`src/rtl/alu_muldiv.sv`:
```
`default_nettype none
// ============================================================================
// Module      : alu_muldiv
// Description : Execute-stage ALU with registered outputs, a start/done
//               handshake, and iterative unsigned multiply / restoring divide.
// Revision    : 1.0 - initial release
// ============================================================================
module alu_muldiv #(
    parameter int WIDTH = 32
) (
    input  logic             clk,
    input  logic             reset,
    input  logic             start,
    input  logic [WIDTH-1:0] a,
    input  logic [WIDTH-1:0] b,
    input  logic [3:0]       f,
    output logic             ready,
    output logic             done,
    output logic [WIDTH-1:0] y,
    output logic [WIDTH-1:0] hi,
    output logic             zero,
    output logic             div_by_zero
);

    localparam int CNT_W = $clog2(WIDTH) + 1;

    localparam logic [3:0] c_F_AND   = 4'b0000;
    localparam logic [3:0] c_F_OR    = 4'b0001;
    localparam logic [3:0] c_F_ADD   = 4'b0010;
    localparam logic [3:0] c_F_SLTU  = 4'b0011;
    localparam logic [3:0] c_F_ANDN  = 4'b0100;
    localparam logic [3:0] c_F_ORN   = 4'b0101;
    localparam logic [3:0] c_F_SUB   = 4'b0110;
    localparam logic [3:0] c_F_SLT   = 4'b0111;
    localparam logic [3:0] c_F_MULTU = 4'b1000;
    localparam logic [3:0] c_F_DIVU  = 4'b1001;

    typedef enum logic [1:0] {
        S_IDLE = 2'd0,
        S_MUL  = 2'd1,
        S_DIV  = 2'd2
    } state_t;

    state_t             r_state;
    logic [CNT_W-1:0]   r_cnt;
    logic [WIDTH-1:0]   r_opa;
    logic [WIDTH-1:0]   r_opb;
    logic [WIDTH-1:0]   r_acc_hi;
    logic [WIDTH-1:0]   r_acc_lo;
    logic               r_done;
    logic [WIDTH-1:0]   r_y;
    logic [WIDTH-1:0]   r_hi;
    logic               r_zero;
    logic               r_dbz;

    logic [WIDTH-1:0]   w_alu_y;
    logic               w_slt;
    logic               w_sltu;
    logic [WIDTH:0]     w_mul_sum;
    logic [WIDTH-1:0]   w_mul_hi;
    logic [WIDTH-1:0]   w_mul_lo;
    logic [WIDTH:0]     w_div_shift;
    logic [WIDTH:0]     w_div_trial;
    logic               w_div_ge;
    logic [WIDTH-1:0]   w_div_hi;
    logic [WIDTH-1:0]   w_div_lo;
    logic               w_cnt_last;

    // Single-cycle operations
    assign w_slt  = $signed(a) < $signed(b);
    assign w_sltu = a < b;

    always_comb begin
        w_alu_y = '0;
        case (f)
            c_F_AND:  w_alu_y = a & b;
            c_F_OR:   w_alu_y = a | b;
            c_F_ADD:  w_alu_y = a + b;
            c_F_SLTU: w_alu_y = {{(WIDTH-1){1'b0}}, w_sltu};
            c_F_ANDN: w_alu_y = a & ~b;
            c_F_ORN:  w_alu_y = a | ~b;
            c_F_SUB:  w_alu_y = a - b;
            c_F_SLT:  w_alu_y = {{(WIDTH-1){1'b0}}, w_slt};
            default:  w_alu_y = '0;
        endcase
    end

    // Shift-add step: the multiplier occupies acc_lo and is consumed LSB first
    // while product bits shift in from the top; {acc_hi,acc_lo} ends as a*b.
    assign w_mul_sum = {1'b0, r_acc_hi} + (r_acc_lo[0] ? {1'b0, r_opb} : '0);
    assign w_mul_hi  = w_mul_sum[WIDTH:1];
    assign w_mul_lo  = {w_mul_sum[0], r_acc_lo[WIDTH-1:1]};

    // Restoring divide step: acc_hi is the partial remainder, acc_lo shifts the
    // dividend out at the top and quotient bits in at the bottom.
    assign w_div_shift = {r_acc_hi, r_acc_lo[WIDTH-1]};
    assign w_div_trial = w_div_shift - {1'b0, r_opb};
    assign w_div_ge    = ~w_div_trial[WIDTH];
    assign w_div_hi    = w_div_ge ? w_div_trial[WIDTH-1:0] : w_div_shift[WIDTH-1:0];
    assign w_div_lo    = {r_acc_lo[WIDTH-2:0], w_div_ge};

    assign w_cnt_last = (r_cnt == CNT_W'(WIDTH - 1));

    always_ff @(posedge clk) begin
        if (reset) begin
            r_state  <= S_IDLE;
            r_cnt    <= '0;
            r_opa    <= '0;
            r_opb    <= '0;
            r_acc_hi <= '0;
            r_acc_lo <= '0;
            r_done   <= 1'b0;
            r_y      <= '0;
            r_hi     <= '0;
            r_zero   <= 1'b1;
            r_dbz    <= 1'b0;
        end else begin
            r_done <= 1'b0;
            case (r_state)
                S_IDLE: begin
                    if (start) begin
                        if (f == c_F_MULTU || f == c_F_DIVU) begin
                            r_state  <= (f == c_F_MULTU) ? S_MUL : S_DIV;
                            r_opa    <= a;
                            r_opb    <= b;
                            r_acc_hi <= '0;
                            r_acc_lo <= a;
                            r_cnt    <= '0;
                        end else begin
                            r_y    <= w_alu_y;
                            r_hi   <= '0;
                            r_zero <= (w_alu_y == '0);
                            r_dbz  <= 1'b0;
                            r_done <= 1'b1;
                        end
                    end
                end
                S_MUL: begin
                    r_acc_hi <= w_mul_hi;
                    r_acc_lo <= w_mul_lo;
                    r_cnt    <= r_cnt + CNT_W'(1);
                    if (w_cnt_last) begin
                        r_state <= S_IDLE;
                        r_cnt   <= '0;
                        r_y     <= w_mul_lo;
                        r_hi    <= w_mul_hi;
                        r_zero  <= (w_mul_lo == '0);
                        r_dbz   <= 1'b0;
                        r_done  <= 1'b1;
                    end
                end
                S_DIV: begin
                    r_acc_hi <= w_div_hi;
                    r_acc_lo <= w_div_lo;
                    r_cnt    <= r_cnt + CNT_W'(1);
                    if (w_cnt_last) begin
                        r_state <= S_IDLE;
                        r_cnt   <= '0;
                        r_done  <= 1'b1;
                        // Divide by zero still runs the full latency for a fixed timing
                        if (r_opb == '0) begin
                            r_y    <= '1;
                            r_hi   <= r_opa;
                            r_zero <= 1'b0;
                            r_dbz  <= 1'b1;
                        end else begin
                            r_y    <= w_div_lo;
                            r_hi   <= w_div_hi;
                            r_zero <= (w_div_lo == '0);
                            r_dbz  <= 1'b0;
                        end
                    end
                end
                default: begin
                    r_state <= S_IDLE;
                    r_cnt   <= '0;
                end
            endcase
        end
    end

    assign ready       = (r_state == S_IDLE);
    assign done        = r_done;
    assign y           = r_y;
    assign hi          = r_hi;
    assign zero        = r_zero;
    assign div_by_zero = r_dbz;

endmodule
`default_nettype wire

```
`config.mk`:
```
export PLATFORM = ihp-sg13g2
export DESIGN_NAME = alu_muldiv
export DESIGN_NICKNAME = d
export VERILOG_FILES = /design/src/rtl/alu_muldiv.sv
export SDC_FILE = /design/constraint.sdc
export NUM_CORES = 1
export LEC_CHECK = 0
export BUFFER_PORTS_ARGS = -buffer_cell sg13g2_buf_2
export CORE_MARGIN = 20
export CORE_UTILIZATION = 63
export DETAILED_ROUTE_END_ITERATION = 6
export PLACE_DENSITY = 0.89
export SKIP_CTS_REPAIR_TIMING = 1
export SLEW_MARGIN = 20
export SYNTH_ARGS = -nofsm -noshare
export SYNTH_HDL_FRONTEND = slang
export SYNTH_SLANG_ARGS = --single-unit
```
`constraint.sdc`:
```
create_clock -name clk -period 3.5 [get_ports clk]
set_input_delay 0.525 -clock clk [delete_from_list [all_inputs] [get_ports clk]]
set_output_delay 0.525 -clock clk [all_outputs]
set_load 0.02 [all_outputs]
```
After elaboration in Yosys (flattened, before gate mapping) --
Cells that the tools add are included.
Word-level totals: memory bits (writable) 0, input bits 71, bits in latches 0, register bits 203, ROM bits 0, memories kept 0
Cells by class: div/mod/pow operators 0, order comparisons 2, reduce and logical (&&, ||, !) cells 14, mux-type cells 46, add/sub/neg operators 5, multipliers 0, shift-type cells 0, bitwise gates (word level) 6, equal/unequal tests 18
Operators with widths (count):
- 32-bit 2-to-1 mux | 16
- 32-bit one-hot mux with 3 select lines | 4
- 32-bit one-hot mux with 8 select lines | 1
- 32-bit logical NOT | 4
- 32-bit AND | 2
- 32-bit < comparator | 2
- 32-bit bitwise OR | 2
- 32-bit by 32-bit adder with 33-bit output | 1
- 33-bit by 32-bit subtractor with 33-bit output | 1
- 32-bit adder | 1
- 32-bit inverter | 1
- 32-bit subtractor | 1
- 6-bit 2-to-1 mux | 3
- 4-bit by 3-bit == test with 1-bit output (second input constant) | 4
- 1-bit 2-to-1 mux | 13
- 6-bit one-hot mux with 2 select lines | 1
- 3-bit AND reduction | 3
- 4-bit by 2-bit == test with 1-bit output (second input constant) | 2
- 4-bit == test (second input constant) | 2
- 2-bit 2-to-1 mux | 4
- 2-bit != test (second input constant) | 4
- 6-bit by 1-bit adder with 6-bit output (second input constant) | 1
- 6-bit by 5-bit == test with 1-bit output (second input constant) | 1
- 1-bit one-hot mux with 3 select lines | 2
- other kinds (14) | 15

Longest topological paths before layout --
Gate-level depths: netlist (run 1).
depth in word-level cells 7, gate-level depth with buffers 21, gate-level depth less buffers 15

Least setup slack after synthesis (run 1) --
OpenSTA, ideal clock, no wires.
kind in2reg, start point input a[0], end point register r_zero (netlist: zero), library setup time 0.128 ns, arrival time 2.673 ns, stages 18, setup slack 0.699 ns, buffers on the path 3, cells stage by stage buf_4 -> a22oi_1 -> nor3_1 -> a22oi_1 -> buf_2 -> o21ai_1 -> buf_2 -> o21ai_1 -> a21o_1 -> a21oi_1 -> mux2_1 -> nand2b_1 -> a221oi_1 -> nand2_1 -> or4_1 -> nor4_1 -> nand4_1 -> o21ai_1
On the way: cells in the longest elaborated chain, start to end 6, elaborated cells on any way between the ends 13, those cells by class add/sub (2); order compare (2); mux (4); bitwise (4); reduce/logical (1)
RTL lines:
- from (decl) | RTL line 14 | input logic [WIDTH-1:0] a,
- 32-bit subtractor, or another cell as far along | RTL line 82 | c_F_SUB: w_alu_y = a - b;
- 32-bit one-hot mux with 8 select lines (*) | RTL line 75 | case (f)
- 32-bit logical NOT (*) | RTL line 132 | r_zero <= (w_alu_y == '0);
- 1-bit 2-to-1 mux (*) | RTL line 122 | if (f == c_F_MULTU || f == c_F_DIVU) begin
- 1-bit 2-to-1 mux (*) | RTL line 121 | if (start) begin
- 1-bit one-hot mux with 3 select lines (*) | RTL line 119 | case (r_state)
- to (signal assigned) | RTL line 132
- to (signal assigned) | RTL line 147 | r_zero <= (w_mul_lo == '0);
- to (signal assigned) | RTL line 169 | r_zero <= (w_div_lo == '0);
- to (decl) | RTL line 53 | logic r_zero;
Mark *: on every way between the ends. The rest lies on a longest branch, timed or not. The select of a mux whose other input is x is not followed. A chain may end at the register's enable or synchronous reset.

Worst setup path after layout (run 1) --
start point register r_acc_hi[1], end point register r_hi[14] (netlist: hi[14])
On the way: cells in the longest elaborated chain, start to end 5, elaborated cells on any way between the ends 7, those cells by class add/sub (2); mux (5)
RTL lines:
- from (decl) | RTL line 48 | logic [WIDTH-1:0] r_acc_hi;
- from (signal assigned) | RTL line 139 | r_acc_hi <= w_mul_hi;
- from (signal assigned) | RTL line 153 | r_acc_hi <= w_div_hi;
- 33-bit by 32-bit subtractor with 33-bit output | RTL line 97 | assign w_div_trial = w_div_shift - {1'b0, r_opb};
- 32-bit 2-to-1 mux | RTL line 99 | assign w_div_hi = w_div_ge ? w_div_trial[WIDTH-1:0] : w_div_shift[WIDTH-1:0];
- 32-bit 2-to-1 mux | RTL line 161 | if (r_opb == '0) begin
- 32-bit 2-to-1 mux | RTL line 156 | if (w_cnt_last) begin
- 32-bit one-hot mux with 3 select lines (*) | RTL line 119
- to (signal assigned) | RTL line 146 | r_hi <= w_mul_hi;
- to (signal assigned) | RTL line 163 | r_hi <= r_opa;
- to (signal assigned) | RTL line 168 | r_hi <= w_div_hi;
- to (decl) | RTL line 52 | logic [WIDTH-1:0] r_hi;
Marks and branches as above.

==> results of run 1 <==
==> metrics by stage <==
stage	power, uW	std cells	setup TNS [ns]	hold slack, ns
finish	7976	3348	0	0.2858
global route	8253	3348	0	0.2887
CTS	7893	3348	0	0.2824
detailed placement	5881	3314	-0.01904	0.2729
global placement	5798	3314	0	0.2676
floorplan	5246	3227	0	0.2552
==> kinds of logic after synthesis <==
group / count (synthesis) / synth area share [%]
AOI/OAI and AO/OA: 946 / 26.12
xor gates and xnor gates: 199 / 7.969
buffers and inverters: 486 / 10.06
DFF: 203 / 27.44
muxes: 39 / 1.952
other: 1 / 0.02002
and+or+nand+nor: 1151 / 26.45
==> worst max-delay path, stage by stage (launching register included) <==
cell and delay [ns]:
dfrbpq_1 0.28, nand2b_1 0.15, and2_1 0.11, o21ai_1 0.13
nand4_1 0.30, and2_1 0.19, o21ai_1 0.22, a221oi_1 0.19
o21ai_1 0.24, nand4_1 0.17, nand3_1 0.13, mux2_1 0.25
buf_1 0.16, a21oi_1 0.10, xnor2_1 0.25, a21oi_1 0.13
nor3_1 0.16
==> cell usage after synthesis <==
cell        n  area (um2)
nand2_1   376        2729
a21oi_1   373        3384
o21ai_1   354        3211
nor2_1    290        2105
buf_1     287        2083
dfrbpq_1  203        9945
xnor2_1   132        1916
inv_1     123       669.5
a221oi_1  105        1524
nand3_1    72       653.2
nor3_1     71       644.1
xor2_1     67       972.5
nand2b_1   63       571.5
a21o_1     58       736.6
a22oi_1    55       596.7
nor2b_1    55       499.0
buf_2      52       471.7
nand4_1    50       544.3
and2_1     46       417.3
nor4_1     42       457.2
or2_1      41       372.0
mux2_1     39       707.6
buf_4      16       232.2
nand3b_1   12       152.4
and3_1      9       114.3
buf_8       8       188.7
or3_1       8       101.6
and4_1      7       101.6
or4_1       4       58.06
nand2b_2    2       29.03
nor2b_2     2       25.40
a21oi_2     1       14.52
nand2_2     1       10.89
tiehi       1       7.258
==> flip-flops by register name (all words and copies together) (netlist names) <==
register	flops
div_by_zero	1
done	1
hi	32
r_acc_hi	32
r_acc_lo	32
r_cnt	6
r_opa	32
r_opb	32
r_state	2
y	32
zero	1
==> layout make-up <==
class	instances	share of cell area [%]
flip-flops and latches	203	25.05
multi-input cells	2335	57.06
clock buffers	34	3.611
repair buffers	450	8.881
inverters	123	1.687
tie cells	203	3.711
==> path summary, 6_finish.rpt <==
| check | from | to | slack (ns) | cells past startpoint |
|---|---|---|---|---|
| worst max register to register | r_acc_hi[1] | hi[14] | 0.16 | 16 |
| worst min register to register | r_cnt[5] | r_cnt[5] | 0.29 | 2 |
| worst max-delay path | r_acc_hi[1] | hi[14] | 0.16 | 16 |
| worst min-delay path | r_cnt[5] | r_cnt[5] | 0.29 | 2 |
==> per-layer routing <==
metal   up-vias  share of wire, %
Metal4       57                14
Metal2    10790                45
Metal3     2020                40
Metal5        -              0.39
Metal1    10949                 -
==> where the power goes <==
group / internal, uW / total (uW) / switching (uW)
Sequential: 3420 / 3530 / 116
Combinational: 843 / 2420 / 1570
Clock: 1300 / 2030 / 725
==> run summary, run 1 <==
status - finished, final reports clean
Std-Cell Rows - 62
DR iter-0 viols - 2,881
Cell variety after synth - 34
maximum buffer depth of the clock tree - 3
# Taps - 0
multi-input logic area - 22,650 um2
Slew @ Worst Pin - 0.5796 ns
fin nets - 3,418
# clock sinks - 203
pwr/cell area - 200.9 nW/um2
detailed-route wire length - 98,700 um
DRC viols - 0
fraction of layout cells with a size suffix above 1 - 5.466%
Metal2 WL - 44,370 um
Clk Latency, worst-skew pair - 0.31 ns
critical path arrival - 3.49 ns
CTS Root Cell - buf_8
Netlist Area Pre-Place - 36,250 um2
Worst Skew - 0.008013 ns
core area - 56,130 um2
FF+latch count, synth - 203
Worst EP required - 3.65 ns
storage element area - 9945 um2
Routed WL per cell - 29.48 um
final core area utilization - 70.72%
Max Freq - 299.7 MHz
Metal4 capacity usage during global routing - 2.923%
Worst-path clk slew - 0.03 ns
Setup-failing EPs final - 0
Max-slew headroom - 76.88%
initial antenna violation count - 0
Final Hold Viols - 0
CTS tree - done
Final Cycle Share - 95.32%
vias in the first global route - 21,400
crit-path max FO - 8
Metal2 Use GR - 40.08%
Area Growth Syn to Fin - 9.516%
Metal4 WL - 13,970 um
Metal3 Use GR - 23.05%
Overflow after GRT - 0
CP endpoint kind - flop
gpl congestion - 0.5548
Pre-Repair DR Iteration Count - 5
Max-cap violations - 0
Die X - 279.9 um
dpl ws - -0.01904 ns
first-pass GRT wire length - 148,900 um
pin count of the biggest net entering global routing - 9
RSZ-0062 raised after global routing - no
Synth Area per Inst - 11.98 um2
worst setup margin - 0.1637 ns
vias per std cell - 7.114
TritonCTS Buffers - 31
Die ar. - 78,320 um2
Worst IR Drop VDD - 9.172 mV
crit start category - flop
placed cell area - 38,260 um2
die height - 279.9 um
post-route cell area - 39,700 um2
routed length on Metal3 - 39,970 um
all-layer global routing usage - 15.99%
busiest layer in global routing - Metal2
filler cell count - 2,825
H-tree depth - 2
Leakage - 1.215 uW
most common cell after layout, fill and taps aside - nand2_1
cells after synthesis - 3,025
Ports - 139
Seq/Total Area, Yosys - 27.44%
max-fanout violation count - 0
most frequent cells in the layout - nand2_1, a21oi_1, o21ai_1, buf_1, nor2_1
worst hold-check path type - flop to flop
Final min period - 3.336 ns
Pins Over Slew Limit - 0
ANT cells - 0
dpl hpwl - 80,260 um
Antenna Nets Post-Route - 0
# port buffers - 138
yosys warns - 1
via count - 23,816
kind of critical path - flop to flop
Initial Utilization - 64.57%
No activity file was read; power rests on OpenSTA's default activity.
==> run 2: changes to the inputs <==
--- a/config.mk
+++ b/config.mk
@@ -6,6 +6,7 @@
 export NUM_CORES = 1
 export LEC_CHECK = 0
 export BUFFER_PORTS_ARGS = -buffer_cell sg13g2_buf_2
+export CORE_ASPECT_RATIO = 0.6
 export CORE_MARGIN = 20
 export CORE_UTILIZATION = 63
 export DETAILED_ROUTE_END_ITERATION = 6
==> run 2 against run 1 <==
Compared with the run above:
- cell count shrank 0.24%
- sequential cell count stayed put
- power increased by 3.3%
- sequential share of layout area barely moved
- global-route usage rose by 0.47 points
- worst setup slack better by 0.019 ns
- highest routed layer unchanged
- worst hold slack better by 0.016 ns
- non-clock buffer count fell by 8
- clock skew increased by 0.0014 ns
- register-to-register slack better by 0.02 ns
- count of clock-buffer cells in the layout unchanged
- first-iteration DRC count decreased by 20%
==> run summary, run 2 (synthesized netlist as in run 1, its figures left out) <==
Die ar. - 78,960 um2
CTS tree - done
dpl hpwl - 83,500 um
DRC viols - 0
hold path cells - 2
ANT cells - 0
Pins Over Slew Limit - 0
Reg-to-Reg End - hi[30]
# clock sinks - 203
worst hold-check path type - flop to flop
setup slack, reg-to-reg - 0.18 ns
Leakage - 1.221 uW
Routed WL per cell - 30.91 um
Worst-path clk slew - 0.02 ns
status - finished, final reports clean
Clk Latency, worst-skew pair - 0.26 ns
WHS - 0.3015 ns
fin nets - 3,410
dpl ws - 0.1177 ns
Max-slew headroom - 77.18%
Ports - 139
Final min period - 3.317 ns
critical path's slowest cell - nor4_1
RSZ-0062 raised after global routing - no
pwr/cell area - 207.2 nW/um2
die height - 225.8 um
Worst EP required - 3.62 ns
CP endpoint kind - flop
crit path cell chain - buf_2 -> buf_1 -> a21oi_1 -> or4_1 -> nor4_1 -> o21ai_1 -> nand4_1 -> a21oi_1 -> nor4_1 -> or4_1 -> nand4_1 -> nand4_1 -> and2_1 -> a21oi_1 -> nand2b_1 -> nor2b_1 -> a21oi_1
crit-path max FO - 8
Top delay family on crit path - simple AND/OR/NAND/NOR gates
storage element area - 9945 um2
DR iter-0 viols - 2,300
Die X - 349.7 um
Max Freq - 301.4 MHz
max-fanout violation count - 0
Pre-Repair DR Iteration Count - 5
vias in the first global route - 22,090
initial antenna violation count - 0
H-tree depth - 2
vias per std cell - 7.086
Setup-failing EPs final - 0
CTS Root Cell - buf_16
Antenna Nets Post-Route - 0
filler cell count - 2,765
TritonCTS Buffers - 31
Final Power - 8236 uW
Final Cycle Share - 94.78%
maximum buffer depth of the clock tree - 3
gpl congestion - 0.5874
most common cell after layout, fill and taps aside - nand2_1
Slew @ Worst Pin - 0.5722 ns
most frequent CP cell - a21oi_1
# port buffers - 138
Worst Skew - 0.009432 ns
all-layer global routing usage - 16.46%
# Taps - 0
Crit path largest cell delay - 0.32 ns
fraction of layout cells with a size suffix above 1 - 5.539%
kind of critical path - flop to flop
detailed-route wire length - 103,200 um
core area - 56,090 um2
Max-cap violations - 0
Overflow after GRT - 0
setup TNS - 0 ns
Crit Reg-Reg Startpoint - r_acc_lo[0]
first-pass GRT wire length - 155,700 um
pin count of the biggest net entering global routing - 9
Hold Path Sink - div_by_zero
Std-Cell Rows - 48
Worst IR Drop VDD - 4.298 mV
worst setup margin - 0.1826 ns
multi-input logic area - 22,650 um2
Area Growth Syn to Fin - 9.666%
R2R cell count - 17
final core area utilization - 70.88%
via count - 23,667
crit start category - flop
Initial Utilization - 64.63%
buffer and inverter count on the worst path - 2
critical path arrival - 3.44 ns
most frequent cells in the layout - nand2_1, a21oi_1, o21ai_1, buf_1, nor2_1
Final Hold Viols - 0
Hold Startpoint - div_by_zero
-- run 2: tightest hold or removal path: stages, from the launching register on --
cell	delay [ns]
dfrbpq_1	0.17
nand2_1	0.04
a21oi_1	0.05
-- run 2: layout make-up --
type                       instances  share of cell area, %
multi-input combinational       2335                  56.98
timing repair buffer             442                  8.732
clock buffer                      34                  3.880
sequential                       203                  25.02
tie                              203                  3.706
inverter                         123                  1.684
-- run 2: stage by stage --
stage | area [um2] | std cells
after floorplan | 37710 | 3227
after global placement | 38210 | 3306
after detailed placement | 38210 | 3306
after CTS | 39750 | 3340
after global routing | 39750 | 3340
final | 39750 | 3340
-- run 2: worst max path at each step --
stage | from | slack [ns] | cells past startpoint | endpoint
final | r_acc_lo[0] | 0.18 | 17 | hi[30]
after global routing | b[2] | 0.05 | 17 | zero
after CTS | r_acc_lo[0] | 0.32 | 17 | hi[30]
after detailed placement | b[2] | 0.12 | 17 | zero
after global placement | b[0] | 0.28 | 17 | zero
after floorplan | a[0] | 0.70 | 18 | zero
-- run 2: layer usage --
layer / GRT usage (%) / vias to the layer above / routed length (um)
Metal1: - / 10927 / -
Metal5: 0.5778 / - / 1846
Metal4: 1.299 / 152 / 10560
Metal2: 35.36 / 10704 / 40710
Metal3: 29.21 / 1884 / 50120
-- run 2: where the power goes --
part	total [uW]	internal (uW)	switching, uW
Sequential	3550	3420	132
Combinational	2510	850	1660
Clock	2180	1410	766
==> run 3: changes to the inputs <==
--- a/config.mk
+++ b/config.mk
@@ -8,9 +8,9 @@
 export BUFFER_PORTS_ARGS = -buffer_cell sg13g2_buf_2
 export CORE_ASPECT_RATIO = 0.6
 export CORE_MARGIN = 20
-export CORE_UTILIZATION = 63
+export CORE_UTILIZATION = 68
 export DETAILED_ROUTE_END_ITERATION = 6
-export PLACE_DENSITY = 0.89
+export PLACE_DENSITY = 0.95
 export SKIP_CTS_REPAIR_TIMING = 1
 export SLEW_MARGIN = 20
 export SYNTH_ARGS = -nofsm -noshare
==> constraint.sdc (replaced) <==
create_clock -name clk -period 3.9 [get_ports clk]
set_input_delay 0.585 -clock clk [delete_from_list [all_inputs] [get_ports clk]]
set_output_delay 0.585 -clock clk [all_outputs]
set_load 0.02 [all_outputs]
==> run 3 against run 2 <==
Compared with the run above:
- clock skew hardly changed
- power fell by 11%
- clock power decreased by 10%
- sequential power fell by 10%
- cell area shrank 0.22%
- worst setup slack improved by 0.033 ns
- non-clock buffer count decreased by 11
==> run summary, run 3 (synthesized netlist as in run 1, its figures left out) <==
worst setup margin - 0.2151 ns
ANT cells - 0
Metal2 WL - 40,730 um
Worst Skew - 0.009519 ns
setup slack, reg-to-reg - 0.27 ns
crit-path max FO - 8
critical path's slowest cell - a22oi_1
Worst IR Drop VDD - 5.937 mV
Antenna Nets Post-Route - 0
Worst EP required - 4.02 ns
instance count on the critical path - 16
Initial Utilization - 70.05%
most frequent cells in the layout - nand2_1, a21oi_1, o21ai_1, buf_1, nor2_1
gpl congestion - 0.6043
Clk Latency, worst-skew pair - 0.26 ns
multi-input logic area - 22,650 um2
DRC viols - 0
Slew @ Worst Pin - 0.6278 ns
first-pass GRT wire length - 156,900 um
DR iter-0 viols - 2,688
RSZ-0062 raised after global routing - no
Max-cap violations - 0
R2R cell count - 17
Setup-failing EPs final - 0
kind of critical path - input pin to flop
most common cell after layout, fill and taps aside - nand2_1
crit path cell chain - buf_2 -> nor2b_2 -> a221oi_1 -> o21ai_1 -> nand3_1 -> a22oi_1 -> a221oi_1 -> nor3_1 -> nor4_1 -> o21ai_1 -> a21o_1 -> o21ai_1 -> a221oi_1 -> and3_1 -> nand4_1 -> o21ai_1
pwr/cell area - 185.8 nW/um2
Reg-to-Reg End - r_acc_hi[10]
Leakage - 0.9893 uW
maximum buffer depth of the clock tree - 3
switching share of total power - 31.02%
net switching power - 2287 uW
Overflow after GRT - 0
worst hold-check path type - flop to flop
fraction of layout cells with a size suffix above 1 - 5.407%
Final Power - 7371 uW
# clock sinks - 203
placed cell area - 38,120 um2
pin count of the biggest net entering global routing - 9
max-fanout violation count - 0
Metal4 WL - 12,310 um
CP endpoint kind - flop
Crit path largest cell delay - 0.45 ns
routed length on Metal3 - 48,800 um
clock network power share - 26.6%
die height - 218.8 um
Final Cycle Share - 94.49%
Max Freq - 271.4 MHz
H-tree depth - 2
Max-slew headroom - 74.96%
combinational share of power - 30.3%
Routed WL per cell - 31.45 um
Final min period - 3.685 ns
dpl ws - 0.1880 ns
Ports - 139
TritonCTS Buffers - 31
filler cell count - 2,282
all-layer global routing usage - 17.77%
buffer and inverter count on the worst path - 1
Crit Reg-Reg Startpoint - r_acc_lo[31]
Worst-path clk slew - 0.03 ns
detailed-route wire length - 104,700 um
critical path arrival - 3.81 ns
Internal Power - 5083 uW
# Taps - 0
Top delay family on crit path - compound AO/OA/AOI/OAI gates
Setup crit start - b[0]
storage element area - 9945 um2
Flop pwr share - 43.2%
Pins Over Slew Limit - 0
status - finished, final reports clean
fin nets - 3,399
dpl hpwl - 83,140 um
final core area utilization - 76.65%
Area Growth Syn to Fin - 9.420%
post-route cell area - 39,660 um2
CTS tree - done
# port buffers - 138
vias in the first global route - 22,393
vias per std cell - 7.241
crit start category - input pin
Pre-Repair DR Iteration Count - 5
Final Hold Viols - 0
Die X - 338.1 um
CTS Root Cell - buf_16
most frequent CP cell - o21ai_1
end of the critical path - zero
via count - 24,104
Die ar. - 73,980 um2
Std-Cell Rows - 46
initial antenna violation count - 0
setup TNS - 0 ns
core area - 51,750 um2
run 3: cell types whose count changed in the layout (fill, tap and decap cells not counted):
| cell | delta |
|---|---|
| buf_2 | -5 |
| buf_1 | -6 |
run 3: cell type report:
type / instances / area share [%]
timing repair buffer: 431 / 8.527
inverter: 123 / 1.688
clock buffer: 34 / 3.888
tie: 203 / 3.715
multi-input combinational: 2335 / 57.11
sequential: 203 / 25.07
run 3: metrics by stage:
| step | cells | hold WS [ns] |
|---|---|---|
| 4_1_cts | 3329 | 0.2826 |
| 6_report | 3329 | 0.2916 |
| 3_5_place_dp | 3295 | 0.2729 |
| 3_3_place_gp | 3295 | 0.2649 |
| 5_1_grt | 3329 | 0.2968 |
| 2_1_floorplan | 3227 | 0.2552 |
run 3: worst reg2reg max path: stages (launching register included):
cell,delay [ns]
dfrbpq_1,0.25
nor2b_1,0.18
a21oi_1,0.12
a221oi_1,0.17
nor2_1,0.13
a221oi_1,0.42
o21ai_1,0.33
o21ai_1,0.15
nand3b_1,0.15
nand4_1,0.08
nand3_1,0.24
mux2_1,0.24
buf_1,0.23
buf_1,0.26
a21oi_1,0.17
xnor2_1,0.12
a221oi_1,0.19
nor2_1,0.06
run 3: worst min path at each step:
stage	start	to	cells past startpoint
global placement	r_cnt[5]	r_cnt[5]	2
finish	r_cnt[5]	r_cnt[5]	2
global route	r_cnt[5]	r_cnt[5]	2
detailed placement	r_cnt[5]	r_cnt[5]	2
CTS	r_cnt[5]	r_cnt[5]	2
floorplan	r_cnt[5]	r_cnt[5]	2
run 3: per-layer routing:
| metal | global-route usage [%] | share of wire [%] | up-vias |
|---|---|---|---|
| Metal4 | 2.269 | 12 | 189 |
| Metal1 | - | - | 10893 |
| Metal2 | 37.89 | 39 | 10806 |
| Metal3 | 30.50 | 47 | 2216 |
| Metal5 | 1.136 | 2.7 | - |
run 3: power groups by stage:
stage | Clock (uW) | Combinational [uW] | Sequential, uW
after floorplan | 0 | 1530 | 3180
after global placement | 0 | 2030 | 3190
after detailed placement | 0 | 2110 | 3200
after CTS | 1930 | 2140 | 3180
after global routing | 2010 | 2370 | 3190
final | 1960 | 2230 | 3180
